===== config.mk =====
export PLATFORM = ihp-sg13g2
export DESIGN_NAME = pwm_ramp_ctrl
export DESIGN_NICKNAME = d
export VERILOG_FILES = /design/src/rtl/pwm_ramp_ctrl.sv
export SDC_FILE = /design/constraint.sdc
export NUM_CORES = 1
export LEC_CHECK = 0
export ABC_AREA = 1
export BUFFER_PORTS_ARGS = -buffer_cell sg13g2_buf_1
export CAP_MARGIN = 0
export CORE_UTILIZATION = 55
export CTS_CLUSTER_DIAMETER = 50
export DETAILED_ROUTE_END_ITERATION = 6
export PLACE_DENSITY_LB_ADDON = 0.05
export SLEW_MARGIN = 20
export SYNTH_ARGS = -nofsm -noshare
export SYNTH_HDL_FRONTEND = slang
export SYNTH_SLANG_ARGS = --single-unit

===== constraint.sdc =====
create_clock -name clk -period 2.5 [get_ports clk]
set_clock_uncertainty 0.1 [all_clocks]
set_input_delay 0.125 -clock clk [delete_from_list [all_inputs] [get_ports clk]]
set_output_delay 0.125 -clock clk [all_outputs]
set_load 0.02 [all_outputs]

===== src/rtl/pwm_ramp_ctrl.sv =====
// pwm_ramp_ctrl: duty-cycle sequencer for one PWM instance.
//   Accepts target-duty requests over valid/ready and walks pwm_duty toward
//   the target by a fixed step per PWM period. pwm_duty and pwm_final_value
//   change only at period boundaries. The tick divider and phase counter run
//   in lockstep with the PWM's own counters.
// Ports:
//   clk, reset_n         clock, async active-low reset (shared with the PWM)
//   cfg_final_value      requested tick divider, loaded at a boundary
//   enable               run enable; low forces 0 duty at the next boundary
//   req_valid/req_ready  target request handshake
//   req_duty, req_step   target duty (clamped to 2^R) and per-period step
//   pwm_final_value      registered divider value to the PWM
//   pwm_duty             registered duty value to the PWM
//   period_start         high during the boundary cycle
//   busy                 high while ramping
//   done                 one-cycle pulse after the boundary that reaches target
// Build option:
//   PWM_RAMP_RETARGET_EN  accept new targets while ramping
module pwm_ramp_ctrl #(
  parameter int unsigned R     = 8,
  parameter int unsigned TIMER = 16
) (
  input  logic             clk,
  input  logic             reset_n,
  input  logic [TIMER-1:0] cfg_final_value,
  input  logic             enable,
  input  logic             req_valid,
  output logic             req_ready,
  input  logic [R:0]       req_duty,
  input  logic [R-1:0]     req_step,
  output logic [TIMER-1:0] pwm_final_value,
  output logic [R:0]       pwm_duty,
  output logic             period_start,
  output logic             busy,
  output logic             done
);

  typedef enum logic {IDLE, RAMP} state_t;

  localparam logic [R:0] FULL_DUTY = {1'b1, {R{1'b0}}};

  state_t           state, state_nxt;
  logic [TIMER-1:0] tcnt;
  logic [R-1:0]     phase;
  logic             tick, boundary;
  logic             run;
  logic [R:0]       target;
  logic [R-1:0]     step;
  logic             accept;
  logic [R:0]       req_clamped;
  logic [R+1:0]     diff, mag;
  logic             reach;
  logic [R:0]       duty_stepped, duty_nxt;

  assign tick         = (tcnt == pwm_final_value);
  assign boundary     = tick && (phase == '1);
  assign period_start = boundary;
  assign accept       = req_valid && req_ready;
  assign req_clamped  = (req_duty > FULL_DUTY) ? FULL_DUTY : req_duty;

  // Distance to target in R+2 bits: top bit is the sign, magnitude cannot wrap.
  assign diff  = {1'b0, target} - {1'b0, pwm_duty};
  assign mag   = diff[R+1] ? (~diff + 1'b1) : diff;
  assign reach = (step == '0) || (mag <= {2'b00, step});
  assign duty_stepped = diff[R+1] ? (pwm_duty - {1'b0, step})
                                  : (pwm_duty + {1'b0, step});

  always_comb begin
    duty_nxt = pwm_duty;
    if (!enable)
      duty_nxt = '0;
    else if (state == RAMP)
      duty_nxt = reach ? target : duty_stepped;
  end

  // Tick divider and phase counter, mirroring the PWM's internal timer.
  always_ff @(posedge clk or negedge reset_n) begin
    if (!reset_n) begin
      tcnt  <= '0;
      phase <= '0;
    end else if (tick) begin
      tcnt  <= '0;
      phase <= phase + 1'b1;
    end else begin
      tcnt  <= tcnt + 1'b1;
    end
  end

  // Boundary-only register updates plus request latching.
  always_ff @(posedge clk or negedge reset_n) begin
    if (!reset_n) begin
      pwm_final_value <= '0;
      pwm_duty        <= '0;
      target          <= '0;
      step            <= '0;
      done            <= 1'b0;
      run             <= 1'b0;
    end else begin
      run  <= 1'b1;
      done <= boundary && enable && (state == RAMP) && reach;
      if (boundary) begin
        pwm_final_value <= cfg_final_value;
        pwm_duty        <= duty_nxt;
      end
      // A request taken on a boundary edge lands after that boundary has
      // already used the old target, so it takes effect one period later.
      if (accept) begin
        target <= req_clamped;
        step   <= req_step;
      end else if (boundary && !enable) begin
        target <= '0;
      end
    end
  end

  // FSM: state register
  always_ff @(posedge clk or negedge reset_n) begin
    if (!reset_n)
      state <= IDLE;
    else
      state <= state_nxt;
  end

  // FSM: next state (a fresh request wins over a ramp completing together)
  always_comb begin
    state_nxt = state;
    if (boundary) begin
      if (!enable)
        state_nxt = IDLE;
      else if ((state == RAMP) && reach)
        state_nxt = IDLE;
    end
    if (accept)
      state_nxt = RAMP;
  end

  // FSM: outputs
  always_comb begin
    busy = (state == RAMP);
`ifdef PWM_RAMP_RETARGET_EN
    req_ready = run && enable;
`else
    req_ready = run && enable && (state == IDLE);
`endif
  end

endmodule


**After elaboration in Yosys (flattened, before gate mapping)**

Index checks and enable logic that the tools add are counted.

- Flip-flop bits (word level): 69
- Input port bits: 37
- Logic and storage cells: 52

- $add $sub $neg: 6
- $lt $le $gt $ge: 2
- Equal/unequal tests: 4
- Multiplexer cells: 13
- Bitwise operators: 2
- Reduce and logical (&&, ||, !) cells: 16

Operators with widths:

| operator | count |
|---|---|
| $mux W9 | 7 |
| $add A16 B1 Y16 const B | 1 |
| $eq A16 B16 Y1 | 1 |
| $mux W16 | 1 |
| $add A10 B1 Y10 const B | 1 |
| $le A10 B8 Y1 | 1 |
| $mux W10 | 1 |
| $not A10 Y10 | 1 |
| $sub A9 B9 Y10 | 1 |
| $add A9 B8 Y9 | 1 |
| $gt A9 B9 Y1 const B | 1 |
| $logic_and A1 B1 Y1 | 9 |
| $sub A9 B8 Y9 | 1 |
| $add A8 B1 Y8 const B | 1 |
| $eq A8 B8 Y1 const B | 1 |
| $logic_not A8 Y1 | 1 |
| $mux W1 | 4 |
| $reduce_and A2 Y1 | 2 |
| $reduce_bool A2 Y1 | 2 |
| $ne A3 B1 Y1 const B | 1 |
| $ne A2 B1 Y1 const B | 1 |
| $logic_not A1 Y1 | 1 |
| $logic_or A1 B1 Y1 | 1 |
| $not A1 Y1 | 1 |

**Logic depth before layout (Yosys ltp)**

Gate-level depths: netlist of the first run.

- Word-level depth: 11
- Gate-level depth with buffers: 28

**Worst setup path after synthesis of the first run**

Ideal clock, no wire load.

- Kind: flip-flop to flip-flop
- Start point: reg pwm_duty[0]
- End point: reg pwm_duty[8]
- Setup time: 118 ps
- Arrival: 2027 ps
- Required time: 2282 ps
- Slack: 255 ps
- Cell stages (with the launch flop): 27
- Path buffers: 2
- Period minus slack after synthesis: 2245 ps
- Cell sequence: dfrbpq_1 inv_4 nor2_2 o21ai_1 nand2_2 nand2_2 nand2_2 nand3_1 nand3_1 nand2_2 nand3_1 nand2_2 nand2_2 buf_8 nand2_1 xor2_1 nand2_1 o21ai_1 o21ai_1 a21oi_1 o21ai_1 nand2_1 a21oi_2 buf_8 nand3_1 nand2_2 nand2_2

- Word-level cells in the longest chain between the ends: 9
- Elaborated cells on any way between the ends: 12

RTL lines:

| what | line | source |
|---|---|---|
| from (decl) | 32 | `output logic [R:0] pwm_duty,` |
| from (signal assigned) | 103 | `pwm_duty <= duty_nxt;` |
| $sub A9 B9 Y10 | 62 | `assign diff = {1'b0, target} - {1'b0, pwm_duty};` |
| $not A10 Y10 | 63 | `assign mag = diff[R+1] ? (~diff + 1'b1) : diff;` |
| $add A10 B1 Y10 | 63 |  |
| $mux W10 | 63 |  |
| $le A10 B8 Y1 | 64 | `assign reach = (step == '0) \|\| (mag <= {2'b00, step});` |
| $logic_or A1 B1 Y1 | 64 |  |
| $mux W9 * | 73 | `duty_nxt = reach ? target : duty_stepped;` |
| $mux W9 * | 72 | `else if (state == RAMP)` |
| $mux W9 * | 70 | `if (!enable)` |

Mark *: on every way between the ends. The rest lies on a longest branch, timed or not. The select of a mux whose other input is x is not followed.
A chain may end at the register's enable or synchronous reset.

**Final worst setup path of the first run**

- Start point: reg pwm_duty[1]
- End point: reg pwm_duty[7]

The elaborated chain is that of the path after synthesis.

==> impl_results.md, run 1 <==
* Clock-pin transition on the worst setup and hold timing paths at 30 ps
* CP Launch Type: flop
* Crit. End Element: flop
* Unrepaired setup endpoints after global routing: yes
* Post-Synthesis Cell Area at 7330 um^2
* Power Internal at 0.00314 W
* Final instance area at 9220 um^2
* Post-route DRC at 0
* Hold Crit Class: input port to flop
* Metal3 routed WL at 5.32 mm
* Later-pin clock latency in the skew report at 330 ps
* Failing checks: max-fanout violations
* Clock Power Share at 17.0%
* Switching Share at 33.7%
* Final WL at 14.1 mm
* Leakage at 301 nW
* Starting DRT DRC Count at 254
* Die Width at 150 um
* Rel. slew slack at 87.2%
* Crit Path Category: flop to flop
* Final antenna-violating net count at 0
* Synth top area cells: dfrbpq_1 (46%), nand2_1 (7.3%), xnor2_1 (7.3%), nor2_1 (5.1%), inv_1 (4.8%)
* Status: finished, violations left
* Fin crit share at 99.1%
* Clk sinks at 69
* Clk buf depth at 2
* Combinational fraction of design power at 45.8%
* Initial antenna violation count at 0
* Wire length on Metal2 at 8.37 mm
* Mapped Cells at 497
* Power Dens Cells at 513 nW/um^2
* Final setup violation count at 0
* CTS Buf Count at 17
* Tapcells at 0
* FMAX at 404 MHz
* Share of cells above drive strength 1 at 11.6%
* Hold Vio Cnt, Final at 0
* Post-synth top area share at 46.1%
* Final Total Pwr at 0.00474 W
* DR WL Metal4 at 370 um
* Switching pwr at 0.00159 W
* VDD IR-drop max at 22,500 uV
* Placeable Area at 13,000 um^2
* Crit-path max FO at 4
* Num rows at 30
* Max Cap Violations at 0
* Placed cell area at 7890 um^2
* Largest net degree at the start of global routing at 17
* Yosys top cell by area: dfrbpq_1
* Synth Flop Type: dfrbpq_1
* Ys Warns at 1
* Detail Placement HPWL at 10.8 mm
* Yosys reg bits at 69
* Worst slew pin tran at 321 ps
* Synth-to-layout area growth at 25.9%
* Number of distinct library cells after synthesis at 30
* Tmin final at 2480 ps
* Sequential Power Share at 37.2%
* Area of the die at 22,600 um^2
* Post-synthesis sequential area ratio at 46.1%
* Gpl congestion at 0.512
* WP data arrival at 2580 ps
* H-tree level count at 4
* Drt pass-1 iters at 4
* First-pass GRT wire length at 22.9 mm
* Vias per cell at 5.51
* Critical Path RT at 2600 ps
* Final hold slack at 9.16 ps
* Vias in the first global route at 3,719
* Ant diodes at 0
* # nets final at 693
* Root Buffer: buf_4
* Top-level I/O count at 66
* WL/cell at 21.1 um
* Syn nets at 534
* Max-fanout violation count at 1
* Grt ovf at 0
* GRT Overall Usage at 8.85%
* CTS tree: done
* Initial Util at 56.3%
* DR vias at 3,661
* PortBufs at 65
* Die Y at 150 um
* Syn avg cell area at 14.7 um^2
* Slew Limit Fails at 0
[worst paths after layout]
path | cells after the start | slack [ps] | end | start
min in group asynchronous | 2 | 260 | phase[2] | reset_n
worst min register to register | 1 | 190 | phase[4] | phase[4]
max in group asynchronous | 5 | 1270 | pwm_duty[7] | reset_n
worst max register to register | 27 | 20 | pwm_duty[7] | pwm_duty[1]
worst max-delay path | 27 | 20 | pwm_duty[7] | pwm_duty[1]
worst min-delay path | 4 | 9 | target[2] | req_duty[8]
[logic make-up (layout without fill, tap and decap cells)]
group / count (synthesis) / count (layout) / share of synthesized area [%]
mux: 14 / 14 / 3.47
xor+xnor: 50 / 50 / 9.90
flops: 69 / 69 / 46.1
other cells: 1 / 1 / 0.0990
compound gates: 71 / 71 / 9.06
buf+inv: 78 / 246 / 6.98
simple gates: 214 / 214 / 24.4
[flip-flops by register name, indices dropped and copies added, names as in the netlist]
signal / flops
step: 8
tcnt: 16
run: 1
pwm_final_value: 16
busy: 1
pwm_duty: 9
target: 9
phase: 8
done: 1
[metrics by stage]
stage	worst slack, ps	utilization [%]	setup TNS [ps]	cells
2_1_floorplan	255	-	0	497
3_3_place_gp	49.4	60.6	0	578
3_5_place_dp	23.6	60.6	0	578
4_1_cts	9.92	69.0	0	646
5_1_grt	-173	70.9	-1590	665
6_report	22.9	70.9	0	665
[repair_timing]
action                     CTS  global route
setup buffers                2            19
setup endpoints to repair    2            12
hold buffers                38             0
resized for setup            0            26
cloned                       0             0
pin swaps                    1            14
hold endpoints to repair    37             0
[critical path, cell delays in order, from the launching register on]
cell,delay [ps]
dfrbpq_2,210
inv_8,30
nor2_2,30
o21ai_1,150
nand2_2,70
nand2_2,50
nand2_2,50
nand3_1,50
nand3_1,90
nand2_2,50
nand3_1,100
nand2_2,60
nand2_2,110
buf_2,120
nand2_2,30
nand2_2,70
nor2_2,80
a21oi_2,50
nand2_2,40
nand3_1,130
nand3_1,100
nand3_1,140
nand3_1,90
and2_2,130
nand2_2,50
nand2_2,40
nor2_2,30
o21ai_1,90
[layout by cell type (no fill, tap or decap), drive strengths merged]
master       netlist  layout
a21oi             28      28
a22oi              5       5
and2               5       5
and3               1       1
buf                6     125
dfrbpq            69      69
dlygate4sd3        0      38
inv               72      83
mux2              14      14
nand2             89      89
nand2b            14      14
nand3             21      21
nand4              3       3
nor2              57      57
nor2b              3       3
nor3              16      16
nor4               5       5
o21ai             38      38
tiehi              1       1
xnor2             37      37
xor2              13      13
[layout make-up]
type                    instances  area, um^2
clock buffers                  17         392
clock inverters                11        59.9
fillers                       613        3780
inverters                      72         439
multi-input cells             349        3490
flip-flops and latches         69        3390
tie cells                       1        7.26
repair buffers                146        1450
[cell usage after synthesis, types with 3 or more instances]
| cell | instances |
|---|---|
| nor3_1 | 16 |
| inv_2 | 4 |
| nand2b_1 | 13 |
| nor2_2 | 5 |
| nand2_1 | 74 |
| o21ai_1 | 38 |
| xnor2_1 | 37 |
| buf_1 | 4 |
| nand4_1 | 3 |
| inv_1 | 64 |
| dfrbpq_1 | 69 |
| nor4_1 | 4 |
| nand2_2 | 15 |
| a22oi_1 | 5 |
| a21oi_1 | 26 |
| xor2_1 | 13 |
| and2_1 | 4 |
| nor2b_1 | 3 |
| nor2_1 | 52 |
| mux2_1 | 14 |
| nand3_1 | 21 |
[layer usage]
layer	vias to the layer above	share of wire (%)	global-route usage [%]
Metal2	1624	60	24.4
Metal1	1973	-	-
Metal3	64	38	12.3
Metal5	-	0	0
Metal4	0	2.6	0.102
[power by group through the flow]
stage	clock network (W)	logic (W)	registers [W]
6_report	0.000806	0.00217	0.00176
5_1_grt	0.000864	0.00238	0.00178
4_1_cts	0.000821	0.00177	0.00176
3_5_place_dp	0	0.00170	0.00177
3_3_place_gp	0	0.00168	0.00177
2_1_floorplan	0	0.00143	0.00176
Power figures use the tool's default switching activity.
==> run 2: changes to the inputs <==
- RECOVER_POWER: unset -> 25
==> impl_results.md, run 2 (synthesized netlist as in run 1, its figures left out) <==
* Metal2 Resource Use GR at 24.4%
* Drt pass-1 iters at 4
* Initial Util at 56.3%
* Commonest non-fill, non-tap cell in the layout: buf_1
* Grt ovf at 0
* GR peak layer: Metal2
* WL/cell at 21.1 um
* CTS Buf Count at 17
* Post-route DRC at 0
* Final instance area at 9220 um^2
* Max-fanout violation count at 1
* Tapcells at 0
* Unrepaired setup endpoints after global routing: yes
* Final setup violation count at 0
* CTS tree: done
* Area of the die at 22,600 um^2
* DR vias at 3,660
* First-pass GRT wire length at 22.9 mm
* Worst slew pin tran at 321 ps
* Placeable Area at 13,000 um^2
* Share of cells above drive strength 1 at 11.3%
* Dpl cells at 578
* Top-level I/O count at 66
* Non-Filler Instances at 665
* Hold Crit Class: input port to flop
* Max Cap Violations at 0
* Status: finished, violations left
* Clk buf depth at 2
* Crit. End Element: flop
* Largest registers: pwm_final_value x16, tcnt x16
* Gpl congestion at 0.512
* Vias per cell at 5.50
* Seq. cell area at 3390 um^2
* Largest net degree at the start of global routing at 17
* GRT Overall Usage at 8.85%
* # nets final at 693
* Rel. slew slack at 87.2%
* CP Launch Type: flop
* Power Dens Cells at 514 nW/um^2
* Fin crit share at 99.1%
* Initial antenna violation count at 0
* Root Buffer: buf_4
* Later-pin clock latency in the skew report at 330 ps
* Final antenna-violating net count at 0
* Post-Route Utilization at 70.9%
* Vias in the first global route at 3,719
* Placed cell area at 7890 um^2
* Slew Limit Fails at 0
* Final WL at 14.1 mm
* Clk sinks at 69
* PortBufs at 65
* Crit Path Category: flop to flop
* Hold Vio Cnt, Final at 0
* H-tree level count at 4
* Die Width at 150 um
* Metal4 global-route usage at 0.102%
* Num rows at 30
* Critical Path RT at 2600 ps
* Leakage at 301 nW
* Tmin final at 2480 ps
* Starting DRT DRC Count at 254
* Synth-to-layout area growth at 25.8%
* Crit-path max FO at 4
* FMAX at 404 MHz
* Failing checks: max-fanout violations
* Multi-input gate area at 3490 um^2
* Commonest cells after routing, fill and taps aside: buf_1 (100), inv_1 (75), nand2_1 (68)
* GR Util Metal3 at 12.3%
* VDD IR-drop max at 22,500 uV
* Die Y at 150 um
* WP data arrival at 2580 ps
* Ant diodes at 0
* Fillers at 614
* Detail Placement HPWL at 10.8 mm
* Clock-pin transition on the worst setup and hold timing paths at 30 ps
-- run 2: cell type report --
cell class / count / share of cell area [%]
clock buffer: 17 / 4.25
clock inverter: 11 / 0.649
inverter: 72 / 4.76
multi-input combinational: 349 / 37.8
sequential: 69 / 36.7
tie: 1 / 0.0787
timing repair buffer: 146 / 15.7
-- run 2: critical path, stage by stage, from the launching register on --
cell and delay, ps:
dfrbpq_2 210, inv_8 30, nor2_2 30, o21ai_1 150, nand2_2 70, nand2_2 50
nand2_2 50, nand3_1 50, nand3_1 90, nand2_2 50, nand3_1 100, nand2_2 60
nand2_2 110, buf_2 120, nand2_2 30, nand2_2 70, nor2_2 80, a21oi_2 50
nand2_2 40, nand3_1 130, nand3_1 100, nand3_1 140, nand3_1 90, and2_2 130
nand2_2 50, nand2_2 40, nor2_2 30, o21ai_1 90
-- run 2: timing repair --
action	4_1_cts	5_1_grt
hold buffers	38	0
setup buffers	2	19
pin swaps	1	14
cloned	0	0
setup endpoints to repair	2	12
hold endpoints to repair	37	0
resized for setup	0	26
-- run 2: routing by layer --
metal   part of all wire [%]  wire [um]  up-vias
Metal4                   2.6        370        0
Metal1                     -          -     1973
Metal3                    38       5310       64
Metal2                    60       8370     1623
Metal5                     0          0        -
-- run 2: worst paths after layout --
path | start | to | slack (ps) | depth (start not counted)
min | req_duty[8] | target[2] | 9 | 4
max | pwm_duty[1] | pwm_duty[7] | 20 | 27
min in group asynchronous | reset_n | phase[2] | 260 | 2
min reg2reg | phase[4] | phase[4] | 190 | 1
max in group asynchronous | reset_n | pwm_duty[7] | 1200 | 5
max reg2reg | pwm_duty[1] | pwm_duty[7] | 20 | 27
-- run 2: power breakdown --
| group | total, W | internal [W] | switching, W |
|---|---|---|---|
| clock | 0.000806 | 0.000495 | 0.000311 |
| sequential | 0.00176 | 0.00166 | 0.0000970 |
| combinational | 0.00217 | 0.000982 | 0.00119 |
| total | 0.00474 | 0.00314 | 0.00159 |
-- run 2: through the flow --
step / setup TNS (ps) / power (W) / setup slack [ps] / hold WS, ps
after floorplan: 0 / 0.00318 / 255 / 122
after global placement: 0 / 0.00345 / 49.4 / 174
after detailed placement: 0 / 0.00347 / 23.6 / 185
after CTS: 0 / 0.00435 / 9.92 / 6.27
after global routing: -1590 / 0.00501 / -173 / 17.7
final: 0 / 0.00474 / 22.9 / 9.12
